==> src/rtl/apb2axi_cmd_sched.sv <==
// ---------------------------------------------------------------------------
// apb2axi_cmd_sched
// Picks the next pending directory tag in round-robin order and offers it to
// the AR/AW builder as a single held command. Tracks outstanding read and
// write commands and stops issuing a direction once its limit is reached.
//
// Ports
//   pclk, preset          clock, synchronous active-high reset
//   sched_enable          global issue enable
//   dir_pend_vld          per-tag: allocated, not yet issued
//   dir_pend_is_write     per-tag direction (1 = write)
//   dir_wr_data_rdy       per-tag: write data fully packed
//   sched_issue_vld/tag/is_write   registered command offer
//   sched_issue_rdy       builder accepts the offer
//   sched_issued          one-cycle one-hot pulse of the accepted tag
//   rd_cmpl_vld/wr_cmpl_vld        one command retired
//   rd_outstanding/wr_outstanding  outstanding command counts
//   sched_busy            FSM not in IDLE
//   cnt_err               sticky counter-underflow flag
// ---------------------------------------------------------------------------
module apb2axi_cmd_sched #(
   parameter int unsigned TAG_NUM    = 16,
   parameter int unsigned TAG_W      = $clog2(TAG_NUM),
   parameter int unsigned MAX_RD_OUT = 4,
   parameter int unsigned MAX_WR_OUT = 4,
   localparam int unsigned RD_CW     = $clog2(MAX_RD_OUT + 1),
   localparam int unsigned WR_CW     = $clog2(MAX_WR_OUT + 1)
) (
   input  logic               pclk,
   input  logic               preset,
   input  logic               sched_enable,
   input  logic [TAG_NUM-1:0] dir_pend_vld,
   input  logic [TAG_NUM-1:0] dir_pend_is_write,
   input  logic [TAG_NUM-1:0] dir_wr_data_rdy,
   output logic               sched_issue_vld,
   output logic [TAG_W-1:0]   sched_issue_tag,
   output logic               sched_issue_is_write,
   input  logic               sched_issue_rdy,
   output logic [TAG_NUM-1:0] sched_issued,
   input  logic               rd_cmpl_vld,
   input  logic               wr_cmpl_vld,
   output logic [RD_CW-1:0]   rd_outstanding,
   output logic [WR_CW-1:0]   wr_outstanding,
   output logic               sched_busy,
   output logic               cnt_err
);

   typedef enum logic [1:0] {IDLE, OFFER, SETTLE} state_e;

   localparam logic [RD_CW-1:0] RD_MAX = RD_CW'(MAX_RD_OUT);
   localparam logic [WR_CW-1:0] WR_MAX = WR_CW'(MAX_WR_OUT);

   state_e             state_q, state_d;
   logic [TAG_W-1:0]   rr_ptr_q, rr_ptr_d;
   logic [TAG_W-1:0]   tag_q, tag_d;
   logic               vld_q, vld_d;
   logic               wr_q, wr_d;
   logic               busy_q, busy_d;
   logic               err_q, err_d;
   logic [TAG_NUM-1:0] issued_q, issued_d;
   logic [RD_CW-1:0]   rd_cnt_q, rd_cnt_d;
   logic [WR_CW-1:0]   wr_cnt_q, wr_cnt_d;

   logic [TAG_NUM-1:0] elig;
   logic               found;
   logic [TAG_W-1:0]   win;
   logic               hs;
   logic               rd_inc, wr_inc;

   // Per-tag eligibility; counter limits are only consulted here, in IDLE,
   // so with a single open offer a counter can never pass its limit.
   always_comb begin
      elig = '0;
      for (int unsigned t = 0; t < TAG_NUM; t++) begin
         elig[t] = dir_pend_vld[t] & sched_enable &
                   (dir_pend_is_write[t] ? (dir_wr_data_rdy[t] & (wr_cnt_q < WR_MAX))
                                         : (rd_cnt_q < RD_MAX));
      end
   end

   // First eligible tag at or above rr_ptr, wrapping to 0.
   always_comb begin
      found = 1'b0;
      win   = '0;
      for (int unsigned i = 0; i < TAG_NUM; i++) begin
         if (!found && elig[TAG_W'((32'(rr_ptr_q) + i) % TAG_NUM)]) begin
            found = 1'b1;
            win   = TAG_W'((32'(rr_ptr_q) + i) % TAG_NUM);
         end
      end
   end

   always_comb begin
      state_d  = state_q;
      rr_ptr_d = rr_ptr_q;
      tag_d    = tag_q;
      vld_d    = vld_q;
      wr_d     = wr_q;
      issued_d = '0;
      hs       = 1'b0;
      case (state_q)
         IDLE: begin
            if (found) begin
               state_d = OFFER;
               tag_d   = win;
               wr_d    = dir_pend_is_write[win];
               vld_d   = 1'b1;
            end
         end
         OFFER: begin
            // Offer is held regardless of pend/enable until accepted.
            if (vld_q && sched_issue_rdy) begin
               hs              = 1'b1;
               vld_d           = 1'b0;
               issued_d[tag_q] = 1'b1;
               rr_ptr_d        = (32'(tag_q) == TAG_NUM - 1) ? '0 : tag_q + TAG_W'(1);
               state_d         = SETTLE;
            end
         end
         SETTLE:  state_d = IDLE;
         default: state_d = IDLE;
      endcase
      busy_d = (state_d != IDLE);
   end

   always_comb begin
      rd_inc   = hs & ~wr_q;
      wr_inc   = hs & wr_q;
      rd_cnt_d = rd_cnt_q;
      wr_cnt_d = wr_cnt_q;
      err_d    = err_q;
      if (rd_inc && !rd_cmpl_vld) begin
         rd_cnt_d = rd_cnt_q + RD_CW'(1);
      end else if (!rd_inc && rd_cmpl_vld) begin
         if (rd_cnt_q == '0) err_d    = 1'b1;
         else                rd_cnt_d = rd_cnt_q - RD_CW'(1);
      end
      if (wr_inc && !wr_cmpl_vld) begin
         wr_cnt_d = wr_cnt_q + WR_CW'(1);
      end else if (!wr_inc && wr_cmpl_vld) begin
         if (wr_cnt_q == '0) err_d    = 1'b1;
         else                wr_cnt_d = wr_cnt_q - WR_CW'(1);
      end
   end

   always_ff @(posedge pclk) begin
      if (preset) begin
         state_q  <= IDLE;
         rr_ptr_q <= '0;
         tag_q    <= '0;
         vld_q    <= 1'b0;
         wr_q     <= 1'b0;
         busy_q   <= 1'b0;
         err_q    <= 1'b0;
         issued_q <= '0;
         rd_cnt_q <= '0;
         wr_cnt_q <= '0;
      end else begin
         state_q  <= state_d;
         rr_ptr_q <= rr_ptr_d;
         tag_q    <= tag_d;
         vld_q    <= vld_d;
         wr_q     <= wr_d;
         busy_q   <= busy_d;
         err_q    <= err_d;
         issued_q <= issued_d;
         rd_cnt_q <= rd_cnt_d;
         wr_cnt_q <= wr_cnt_d;
      end
   end

   assign sched_issue_vld      = vld_q;
   assign sched_issue_tag      = tag_q;
   assign sched_issue_is_write = wr_q;
   assign sched_issued         = issued_q;
   assign rd_outstanding       = rd_cnt_q;
   assign wr_outstanding       = wr_cnt_q;
   assign sched_busy           = busy_q;
   assign cnt_err              = err_q;

endmodule

==> config.mk <==
export PLATFORM = asap7
export DESIGN_NAME = apb2axi_cmd_sched
export DESIGN_NICKNAME = d
export VERILOG_FILES = /design/src/rtl/apb2axi_cmd_sched.sv
export SDC_FILE = /design/constraint.sdc
export NUM_CORES = 1
export LEC_CHECK = 0
export BUFFER_PORTS_ARGS = -buffer_cell BUFx2_ASAP7_75t_R
export CAP_MARGIN = 25
export CORE_ASPECT_RATIO = 0.7
export CORE_MARGIN = 1
export CORE_UTILIZATION = 30
export CORNER = BC
export CTS_BUF_LIST = BUFx8_ASAP7_75t_R
export DETAILED_ROUTE_END_ITERATION = 7
export PLACE_DENSITY = 0.51
export RECOVER_POWER = 100
export SYNTH_ARGS = -nofsm -noshare
export SYNTH_HDL_FRONTEND = slang
export SYNTH_SLANG_ARGS = --single-unit
==> constraint.sdc <==
# times in ps, capacitances in fF
create_clock -name pclk -period 770 [get_ports pclk]
set_clock_uncertainty 15 [all_clocks]
set_input_delay 77 -clock pclk [delete_from_list [all_inputs] [get_ports pclk]]
set_output_delay 77 -clock pclk [all_outputs]
set_load 3 [all_outputs]
==> results of run 1 <==
-- cell families (layout without fill, tap and decap cells) --
group           count (synthesis)  after routing  share of synthesized area, %
simple gates                  234            234                          31.9
flops                          36             36                          15.6
buf+inv                       105            161                          8.89
compound gates                218            218                          39.1
xor+xnor                       19             19                          4.52
-- critical path, cell delays in order (launching register included) --
cell      delay (ps)
DFFHQNx1         107
INVx1             36
BUFx2             45
NAND2x1            9
AO221x1           25
AND5x1            25
AO221x1           34
OR4x1             30
OR5x1             57
OR4x1             46
OA21x2            28
AND2x2            23
OA211x2           30
OA211x2           28
AOI211x1          11
AO22x2            16
-- final timing paths --
| check | from | endpoint | cells past startpoint | slack, ps |
|---|---|---|---|---|
| max | rr_ptr_q[0] | sched_issue_is_write | 15 | 181 |
| min reg2reg | cnt_err | cnt_err | 2 | 33 |
| max reg2reg | rr_ptr_q[0] | sched_issue_is_write | 15 | 181 |
| min | cnt_err | cnt_err | 2 | 33 |
-- per-layer routing --
layer / track usage (%) / up-vias
M3: 14.4 / 630
M2: 22.9 / 3493
M7: 0 / -
M5: 1.30 / 0
M6: 0 / 0
M4: 2.74 / 55
M1: - / 2435
-- report_power, final --
group          leakage, nW  internal (mW)  total [mW]  switching (mW)
registers             5.87         0.0811      0.0941          0.0130
clock network         1.04         0.0368      0.0649          0.0281
logic                 41.1          0.110       0.244           0.135
-- stage by stage --
stage	power [mW]	hold WS, ps	utilization (%)
CTS	0.402	32.3	33.6
detailed placement	0.338	31.8	33.0
finish	0.403	32.5	33.5
floorplan	0.305	30.8	-
global route	0.416	33.7	33.5
global placement	0.338	31.6	33.0
-- cell type report --
cell class / instances / area [µm²]
Fill cell: 1104 / 148
Inverter: 68 / 2.99
Multi-Input combinational cell: 471 / 50.8
Sequential cell: 36 / 10.5
Tap cell: 92 / 2.68
Timing Repair Buffer: 85 / 6.21
Clock buffer: 6 / 1.05
Clock inverter: 2 / 0.175
-- cell usage in the layout, fill, tap and decap left out, types with 20 or more instances in the layout --
cell       n
AO32x1    29
AND2x2    26
AO221x1   34
BUFx2     84
NAND2x1   30
OR3x1     22
OA211x2   20
DFFHQNx1  36
AND3x1    66
AO21x1    44
OA21x2    38
NOR2x1    32
INVx1     67
-- state kept, by name, indices dropped and copies added (netlist names), 2 cells and up --
signal and count:
rd_outstanding 3, state_q 2, sched_issued 16, sched_issue_tag 4, rr_ptr_q 4, wr_outstanding 3
==> reports/summary.txt, run 1 <==
Placed cells: 752
Initial Utilization: 30.4%
Part of the cycle the worst path needs: 76.5%
Post CTS Setup Buffer Count: 0
Total global routing track utilization: 8.47%
Max Slew Vio Count: 0
Post-Syn Area per Cell: 0.110 µm²
Cts hold-fix bufs: 0
RSZ-0062 raised after global routing: false
Core ar.: 222 µm²
Slew HR: 37.0%
Residual DRC: 0
Final std cells w/o fill: 760
Syn_nets: 666
Layout cell share with drive strength beyond 1: 33.1%
Nets: 721
TritonRoute pass-1 iters: 4
Setup WS post-layout: 181 ps
H-tree levels: 2
Cell area after synthesis: 67.4 µm²
Setup-failing EPs final: 0
Commonest cells in the netlist: INVx1 (67), AND3x1 (66), AO21x1 (44), OA21x2 (38), DFFHQNx1 (36)
# IOs: 84
TritonCTS clock tree: done
Seq cells post-synth: 36
Async SR Flop Fraction: 0%
Synth warn: 1
P_leak: 48.0 nW
Most numerous cell in the Yosys netlist: INVx1
Dpl ws: 204 ps
Die area: 290 µm²
CTS buffer count: 5
Die H: 14.5 µm
Library cells used by synthesis: 41
Clock Sinks: 36
Area Overhead vs Synth: 10.4%
Row count: 46
Overflow after GRT: 0
Number of global-route vias before repair: 5711
Outcome: finished, final reports clean
Via/cell ratio: 8.70
Max clock buf depth: 2
Root buffer cell: BUFx8
Power per cell area: 5420 nW/µm²
Vias: 6613
Design area: 74.4 µm²
Largest net degree at the start of global routing: 38
Worst-path maximum fanout: 37
Data arrival time of the critical path: 603 ps
Antenna-violating nets left: 0
Placed Area: 73.3 µm²
Min Tclk post-route: 589 ps
DR WL/cell: 2.73 µm
Post_cts resized: 0
Peak supply drop: 1.63 mV
WS Path Type: reg -> reg
Setup TNS: 0 ps
Worst skew pair latency: 36 ps
Post-synth top area share: 15.6%
DR top layer: M5
Worst Hold Class: reg -> reg
Clock-pin slew of the registers on the worst-case setup and hold paths: 12 ps
N_diodes: 0
Die width: 19.9 µm
Synth Instances: 612
Seq/Total Area, Yosys: 15.6%
CP endpoint kind: register
Main flop type after synthesis: DFFHQNx1
Yosys top cell by area: DFFHQNx1
GP Congestion: 0.627
WL M2: 887 µm
Startpoint Class: register
FMAX: 1700 MHz
Final hold vios: 0
M4 WL post-DR: 295 µm
Data required, critical path: 784 ps
Area contributors post-synth: DFFHQNx1 (16%), AND3x1 (8.6%), AO221x1 (7.1%)
Max Cap Violations: 0
IO buf count: 83
M3 wire length: 850 µm
Worst slew pin tran: 202 ps
HPWL Detailed: 1.68 mm
Iteration-0 DRC Markers: 360
WL final: 2.07 mm
First-pass GRT wire length: 3.12 mm
No activity file was read; power rests on OpenSTA's default activity.
==> inputs of run 2 (changes only) <==
--- a/config.mk
+++ b/config.mk
@@ -5,6 +5,7 @@
 export SDC_FILE = /design/constraint.sdc
 export NUM_CORES = 1
 export LEC_CHECK = 0
+export ABC_AREA = 1
 export BUFFER_PORTS_ARGS = -buffer_cell BUFx2_ASAP7_75t_R
 export CAP_MARGIN = 25
 export CORE_ASPECT_RATIO = 0.7
@@ -13,7 +14,7 @@
 export CORNER = BC
 export CTS_BUF_LIST = BUFx8_ASAP7_75t_R
 export DETAILED_ROUTE_END_ITERATION = 7
-export PLACE_DENSITY = 0.51
+export PLACE_DENSITY = 0.52
 export RECOVER_POWER = 100
 export SYNTH_ARGS = -nofsm -noshare
 export SYNTH_HDL_FRONTEND = slang
==> constraint.sdc (replaced) <==
# times in ps, capacitances in fF
create_clock -name pclk -period 530 [get_ports pclk]
set_clock_uncertainty 15 [all_clocks]
set_input_delay 53 -clock pclk [delete_from_list [all_inputs] [get_ports pclk]]
set_output_delay 53 -clock pclk [all_outputs]
set_load 3 [all_outputs]
==> run 2 against run 1 <==
Synthesized area increased by 2.6%. Core utilization rose by 0.96 points. Sequential share of layout area shrank 0.55 points. Flip-flop and latch count is the same.
==> reports/summary.txt, run 2 <==
P_leak: 49.0 nW
Die H: 14.7 µm
HPWL Detailed: 1.58 mm
Setup TNS: 0 ps
Die width: 20.1 µm
H-tree levels: 2
Largest stage delay, worst path: 67 ps
Sw power: 0.276 mW
Worst skew pair latency: 37 ps
DR top layer: M5
Part of the cycle the worst path needs: 94.5%
Fillers: 1144
Via/cell ratio: 6.88
Cts hold-fix bufs: 0
Worst-path maximum fanout: 8
Max Slew Vio Count: 0
Root buffer cell: BUFx8
Most frequent cells in the layout: INVx1 (102), BUFx2 (84), NOR2x1 (77)
Commonest cells in the netlist: INVx1 (102), NOR2x1 (77), NAND2x1 (65), OAI21x1 (65), AOI21x1 (61)
Setup-failing EPs final: 0
Post_cts resized: 0
CP endpoint kind: register
Total global routing track utilization: 7.46%
Initial Utilization: 30.8%
Overflow after GRT: 0
Area contributors post-synth: DFFHQNx1 (15%), OAI21x1 (11%), AOI21x1 (10%)
TritonCTS clock tree: done
TritonRoute pass-1 iters: 3
Synth Instances: 639
Layout cell share with drive strength beyond 1: 32.4%
Number of global-route vias before repair: 5046
Sw frac: 49.0%
Outcome: finished, final reports clean
WL M2: 918 µm
Delay-heaviest family, CP: simple AND/OR/NAND/NOR gates
Clock power frac: 15.3%
Final hold vios: 0
# IOs: 84
IO buf count: 83
WL final: 1.82 mm
Post-synth top area share: 15.2%
Yosys top cell by area: DFFHQNx1
Power per cell area: 7270 nW/µm²
Antenna-violating nets left: 0
Async SR Flop Fraction: 0%
Worst Hold Class: in -> reg
Comb pwr share: 62.5%
Worst slew pin tran: 93.4 ps
N_diodes: 0
CTS buffer count: 5
Die area: 296 µm²
Commonest non-fill, non-tap cell in the layout: INVx1
Min Tclk post-route: 501 ps
Peak supply drop: 1.53 mV
Largest net degree at the start of global routing: 19
Iteration-0 DRC Markers: 71
Row count: 46
WS Path Type: reg -> reg
Post-Syn Area per Cell: 0.108 µm²
Nets: 775
Fin util: 34.5%
Cell Int Power: 0.287 mW
Most numerous cell in the Yosys netlist: INVx1
Startpoint Class: register
Post CTS Setup Buffer Count: 0
Max Cap Violations: 0
Slew HR: 70.8%
Cell area after synthesis: 69.1 µm²
Slowest stage cell, crit path: DFFHQNx1
Data arrival time of the critical path: 513 ps
Crit path buf inv count: 2
Max clock buf depth: 2
First-pass GRT wire length: 2.75 mm
RSZ-0062 raised after global routing: false
Max FFs per register: 16
R2R Path Start: rr_ptr_q[0]
Hold Crit Start: preset
Seq pwr share: 22.2%
Clock Sinks: 36
Clock-pin slew of the registers on the worst-case setup and hold paths: 12 ps
Area Overhead vs Synth: 12.1%
Data required, critical path: 542 ps
GP Congestion: 0.596
Syn_nets: 693
Core ar.: 225 µm²
Synth warn: 1
Seq cells post-synth: 36
Library cells used by synthesis: 39
Main flop type after synthesis: DFFHQNx1
Seq/Total Area, Yosys: 15.2%
DR WL/cell: 2.24 µm
FMAX: 2000 MHz
M3 wire length: 673 µm
Vias: 5600
Worst Setup SP: rr_ptr_q[0]
M4 WL post-DR: 197 µm
Residual DRC: 0
[run 2: cell type report]
type / instances / area, µm² / area share, %
clock buffers: 5 / 0.875 / 1.13
clock inverters: 3 / 0.219 / 0.282
well taps: 92 / 2.68 / 3.46
inverters: 114 / 5.28 / 6.81
flip-flops and latches: 36 / 10.5 / 13.5
multi-input cells: 468 / 50.6 / 65.3
repair buffers: 96 / 7.35 / 9.48
[run 2: power groups by stage]
stage | Sequential, mW | Combinational (mW) | Clock, mW
2_1_floorplan | 0.123 | 0.308 | 0
3_3_place_gp | 0.128 | 0.355 | 0
3_5_place_dp | 0.128 | 0.354 | 0
4_1_cts | 0.125 | 0.354 | 0.0866
5_1_grt | 0.126 | 0.369 | 0.0904
6_report | 0.125 | 0.352 | 0.0861
[run 2: logic make-up after synthesis]
logic type,synth area share [%]
AND/OR/NAND/NOR,38.6
AO/OA/AOI/OAI,32.6
buffers and inverters,11.5
flip-flops,15.2
XOR/XNOR,2.09
[run 2: metal layers]
metal  track usage [%]  vias up
M6                   0        0
M4                2.42       54
M2                21.7     2988
M1                   -     2231
M7                   0        -
M5               0.960        0
M3                11.4      327
[run 2: worst reg2reg max path, stage by stage, from the launching register on]
cell and delay, ps:
DFFHQNx1 67, NOR2x2 20, INVx2 11, NAND2x1 10, OA21x2 28, INVx3 20, AOI21x1 17, OAI21x1 16
NAND2x1 12, NAND2x2 17, NOR3x1 20, NAND3x2 22, NOR3x2 21, NAND3x2 22, NOR2x2 16, NAND2x2 17
NOR2x1 19, NAND2x1 14, NOR2x1 13, NOR2x2 15, NAND3x2 20, AOI21x1 15, NAND2x1 9, NAND3x1 13
AOI21x1 11, AOI21x1 9
[run 2: metrics by stage]
step	setup WS [ps]	instance area [µm²]	hold WS [ps]	power, mW	instances
after floorplan	79.0	69.1	25.4	0.431	639
after global placement	29.9	76.5	28.9	0.483	806
after detailed placement	29.8	76.5	28.0	0.482	806
after CTS	36.5	77.6	12.8	0.566	814
after global routing	7.72	77.5	12.3	0.584	814
final	29.3	77.5	13.3	0.563	814
[run 2: worst paths after layout]
path / to / slack, ps / depth (start not counted)
worst max register to register: sched_issue_is_write / 29 / 25
worst min-delay path: sched_busy / 13 / 2
worst max-delay path: sched_issue_is_write / 29 / 25
worst min register to register: wr_outstanding[1] / 28 / 1
==> inputs of run 3 (changes only) <==
--- a/config.mk
+++ b/config.mk
@@ -10,11 +10,12 @@
 export CAP_MARGIN = 25
 export CORE_ASPECT_RATIO = 0.7
 export CORE_MARGIN = 1
-export CORE_UTILIZATION = 30
+export CORE_UTILIZATION = 54
 export CORNER = BC
 export CTS_BUF_LIST = BUFx8_ASAP7_75t_R
+export CTS_CLUSTER_DIAMETER = 40
 export DETAILED_ROUTE_END_ITERATION = 7
-export PLACE_DENSITY = 0.52
+export PLACE_DENSITY = 0.82
 export RECOVER_POWER = 100
 export SYNTH_ARGS = -nofsm -noshare
 export SYNTH_HDL_FRONTEND = slang
==> run 3 against run 2 <==
Die area is 40% lower. Combinational power hardly changed. Sequential power hardly changed. Sequential share of layout area is 0.21 points higher. Final area is 1.5% lower. Cell count is 3.6% lower. Non-clock buffer count is 5 lower. Setup slack worse by 7.4 ps.
==> reports/summary.txt, run 3 (same netlist as run 2, synthesis figures left out) <==
Antenna-violating nets left: 0
Peak supply drop: 2.52 mV
Initial Utilization: 56.0%
Residual DRC: 0
Data arrival time of the critical path: 521 ps
Most common cell on crit path: AOI21x1
Largest stage delay, worst path: 41 ps
Most frequent cells in the layout: INVx1 (102), BUFx2 (84), NOR2x1 (77)
FMAX: 1970 MHz
Worst skew pair latency: 37 ps
WS Path Type: reg -> reg
Data required, critical path: 543 ps
Outcome: finished, final reports clean
Slew HR: 70.0%
Iteration-0 DRC Markers: 87
Die area: 178 µm²
Row count: 34
CP endpoint kind: register
Post CTS Setup Buffer Count: 0
Post_cts resized: 0
Fillers: 653
H-tree levels: 2
Commonest non-fill, non-tap cell in the layout: INVx1
Worst slew pin tran: 96.0 ps
Layout cell share with drive strength beyond 1: 32.1%
Number of global-route vias before repair: 5265
Power per cell area: 7370 nW/µm²
Setup-failing EPs final: 0
Slowest stage cell, crit path: BUFx2
# IOs: 84
Part of the cycle the worst path needs: 95.9%
Nets: 770
Total global routing track utilization: 11.1%
Die H: 11.5 µm
Die width: 15.5 µm
Largest net degree at the start of global routing: 21
Max Slew Vio Count: 0
First-pass GRT wire length: 2.58 mm
Clock Sinks: 36
Max Cap Violations: 0
Crit path buf inv count: 1
Clock-pin slew of the registers on the worst-case setup and hold paths: 12 ps
TritonRoute pass-1 iters: 4
CTS buffer count: 5
Core ar.: 123 µm²
P_leak: 48.3 nW
Overflow after GRT: 0
Max FFs per register: 16
RSZ-0062 raised after global routing: false
Max clock buf depth: 2
TritonCTS clock tree: done
Delay-heaviest family, CP: simple AND/OR/NAND/NOR gates
Root buffer cell: BUFx8
HPWL Detailed: 1.42 mm
Min Tclk post-route: 508 ps
IO buf count: 83
Design area: 76.3 µm²
Final hold vios: 0
Placed Area: 75.2 µm²
WL final: 1.64 mm
DR WL/cell: 2.08 µm
GP Congestion: 0.654
Worst-path maximum fanout: 14
Worst Hold Class: in -> reg
Cts hold-fix bufs: 0
Area Overhead vs Synth: 10.4%
Vias: 5695
Via/cell ratio: 7.25
Fin util: 61.8%
N_diodes: 0
Setup TNS: 0 ps
Startpoint Class: register
## run 3: changes by cell type in the layout (fill, tap and decap cells not counted)
| cell | previous run | this run |
|---|---|---|
| NOR3x2 | 1 | 2 |
| NOR3x1 | 9 | 8 |
| BUFx6f | 3 | 0 |
| BUFx3 | 9 | 7 |
## run 3: stage by stage
stage	setup WS (ps)	std cells	power (mW)	hold WS [ps]
after floorplan	79.0	639	0.431	25.4
after global placement	32.2	777	0.473	27.7
after detailed placement	23.6	777	0.478	29.2
after CTS	32.6	785	0.560	12.8
after global routing	5.39	785	0.579	12.9
final	21.9	785	0.562	13.0
## run 3: worst register-to-register path, stage delays in order (launching register included)
cell and delay, ps:
DFFHQNx1 39, BUFx2 41, NOR2x1 33, NOR2x1 15, AOI21x1 13, OAI21x1 19, AOI21x1 16, OAI21x1 18
NAND2x2 13, NAND2x2 22, NOR3x2 16, NAND3x2 20, NOR3x2 21, NAND3x2 23, NOR2x2 17, NAND2x2 18
NOR2x1 20, NAND2x1 15, NOR2x1 14, NOR2x2 15, NAND3x2 20, AOI21x1 15, NAND2x1 9, NAND3x1 13
AOI21x1 11, AOI21x1 9
## run 3: worst paths after layout
kind,startpoint,to,slack (ps),cells past startpoint
worst max-delay path,rd_outstanding[2],sched_issue_is_write,22,25
worst min-delay path,preset,cnt_err,13,2
worst max register to register,rd_outstanding[2],sched_issue_is_write,22,25
worst min register to register,wr_outstanding[1],wr_outstanding[1],29,1
## run 3: final cells by class
| cell class | instances | area [µm²] | area share [%] |
|---|---|---|---|
| multi-input combinational | 468 | 50.7 | 66.5 |
| sequential | 36 | 10.5 | 13.8 |
| timing repair buffer | 91 | 6.74 | 8.83 |
| inverter | 114 | 5.28 | 6.92 |
| tap | 68 | 1.98 | 2.60 |
| clock buffer | 5 | 0.875 | 1.15 |
| clock inverter | 3 | 0.219 | 0.287 |
## run 3: layer usage
layer  wire length [µm]  track usage, %  part of all wire, %  vias up
M7                    0               0                    0        -
M6                    0               0                    0        0
M5                   47            2.21                  2.9        0
M4                  274            3.95                   17       59
M3                  705            19.9                   43      459
M2                  608            28.2                   37     2957
M1                    -               -                    -     2220
## run 3: where the power goes
part           total [mW]  switching, mW  internal [mW]
Clock              0.0852         0.0398         0.0454
Sequential          0.125        0.00986          0.115
Combinational       0.352          0.226          0.126
Total               0.562          0.276          0.287
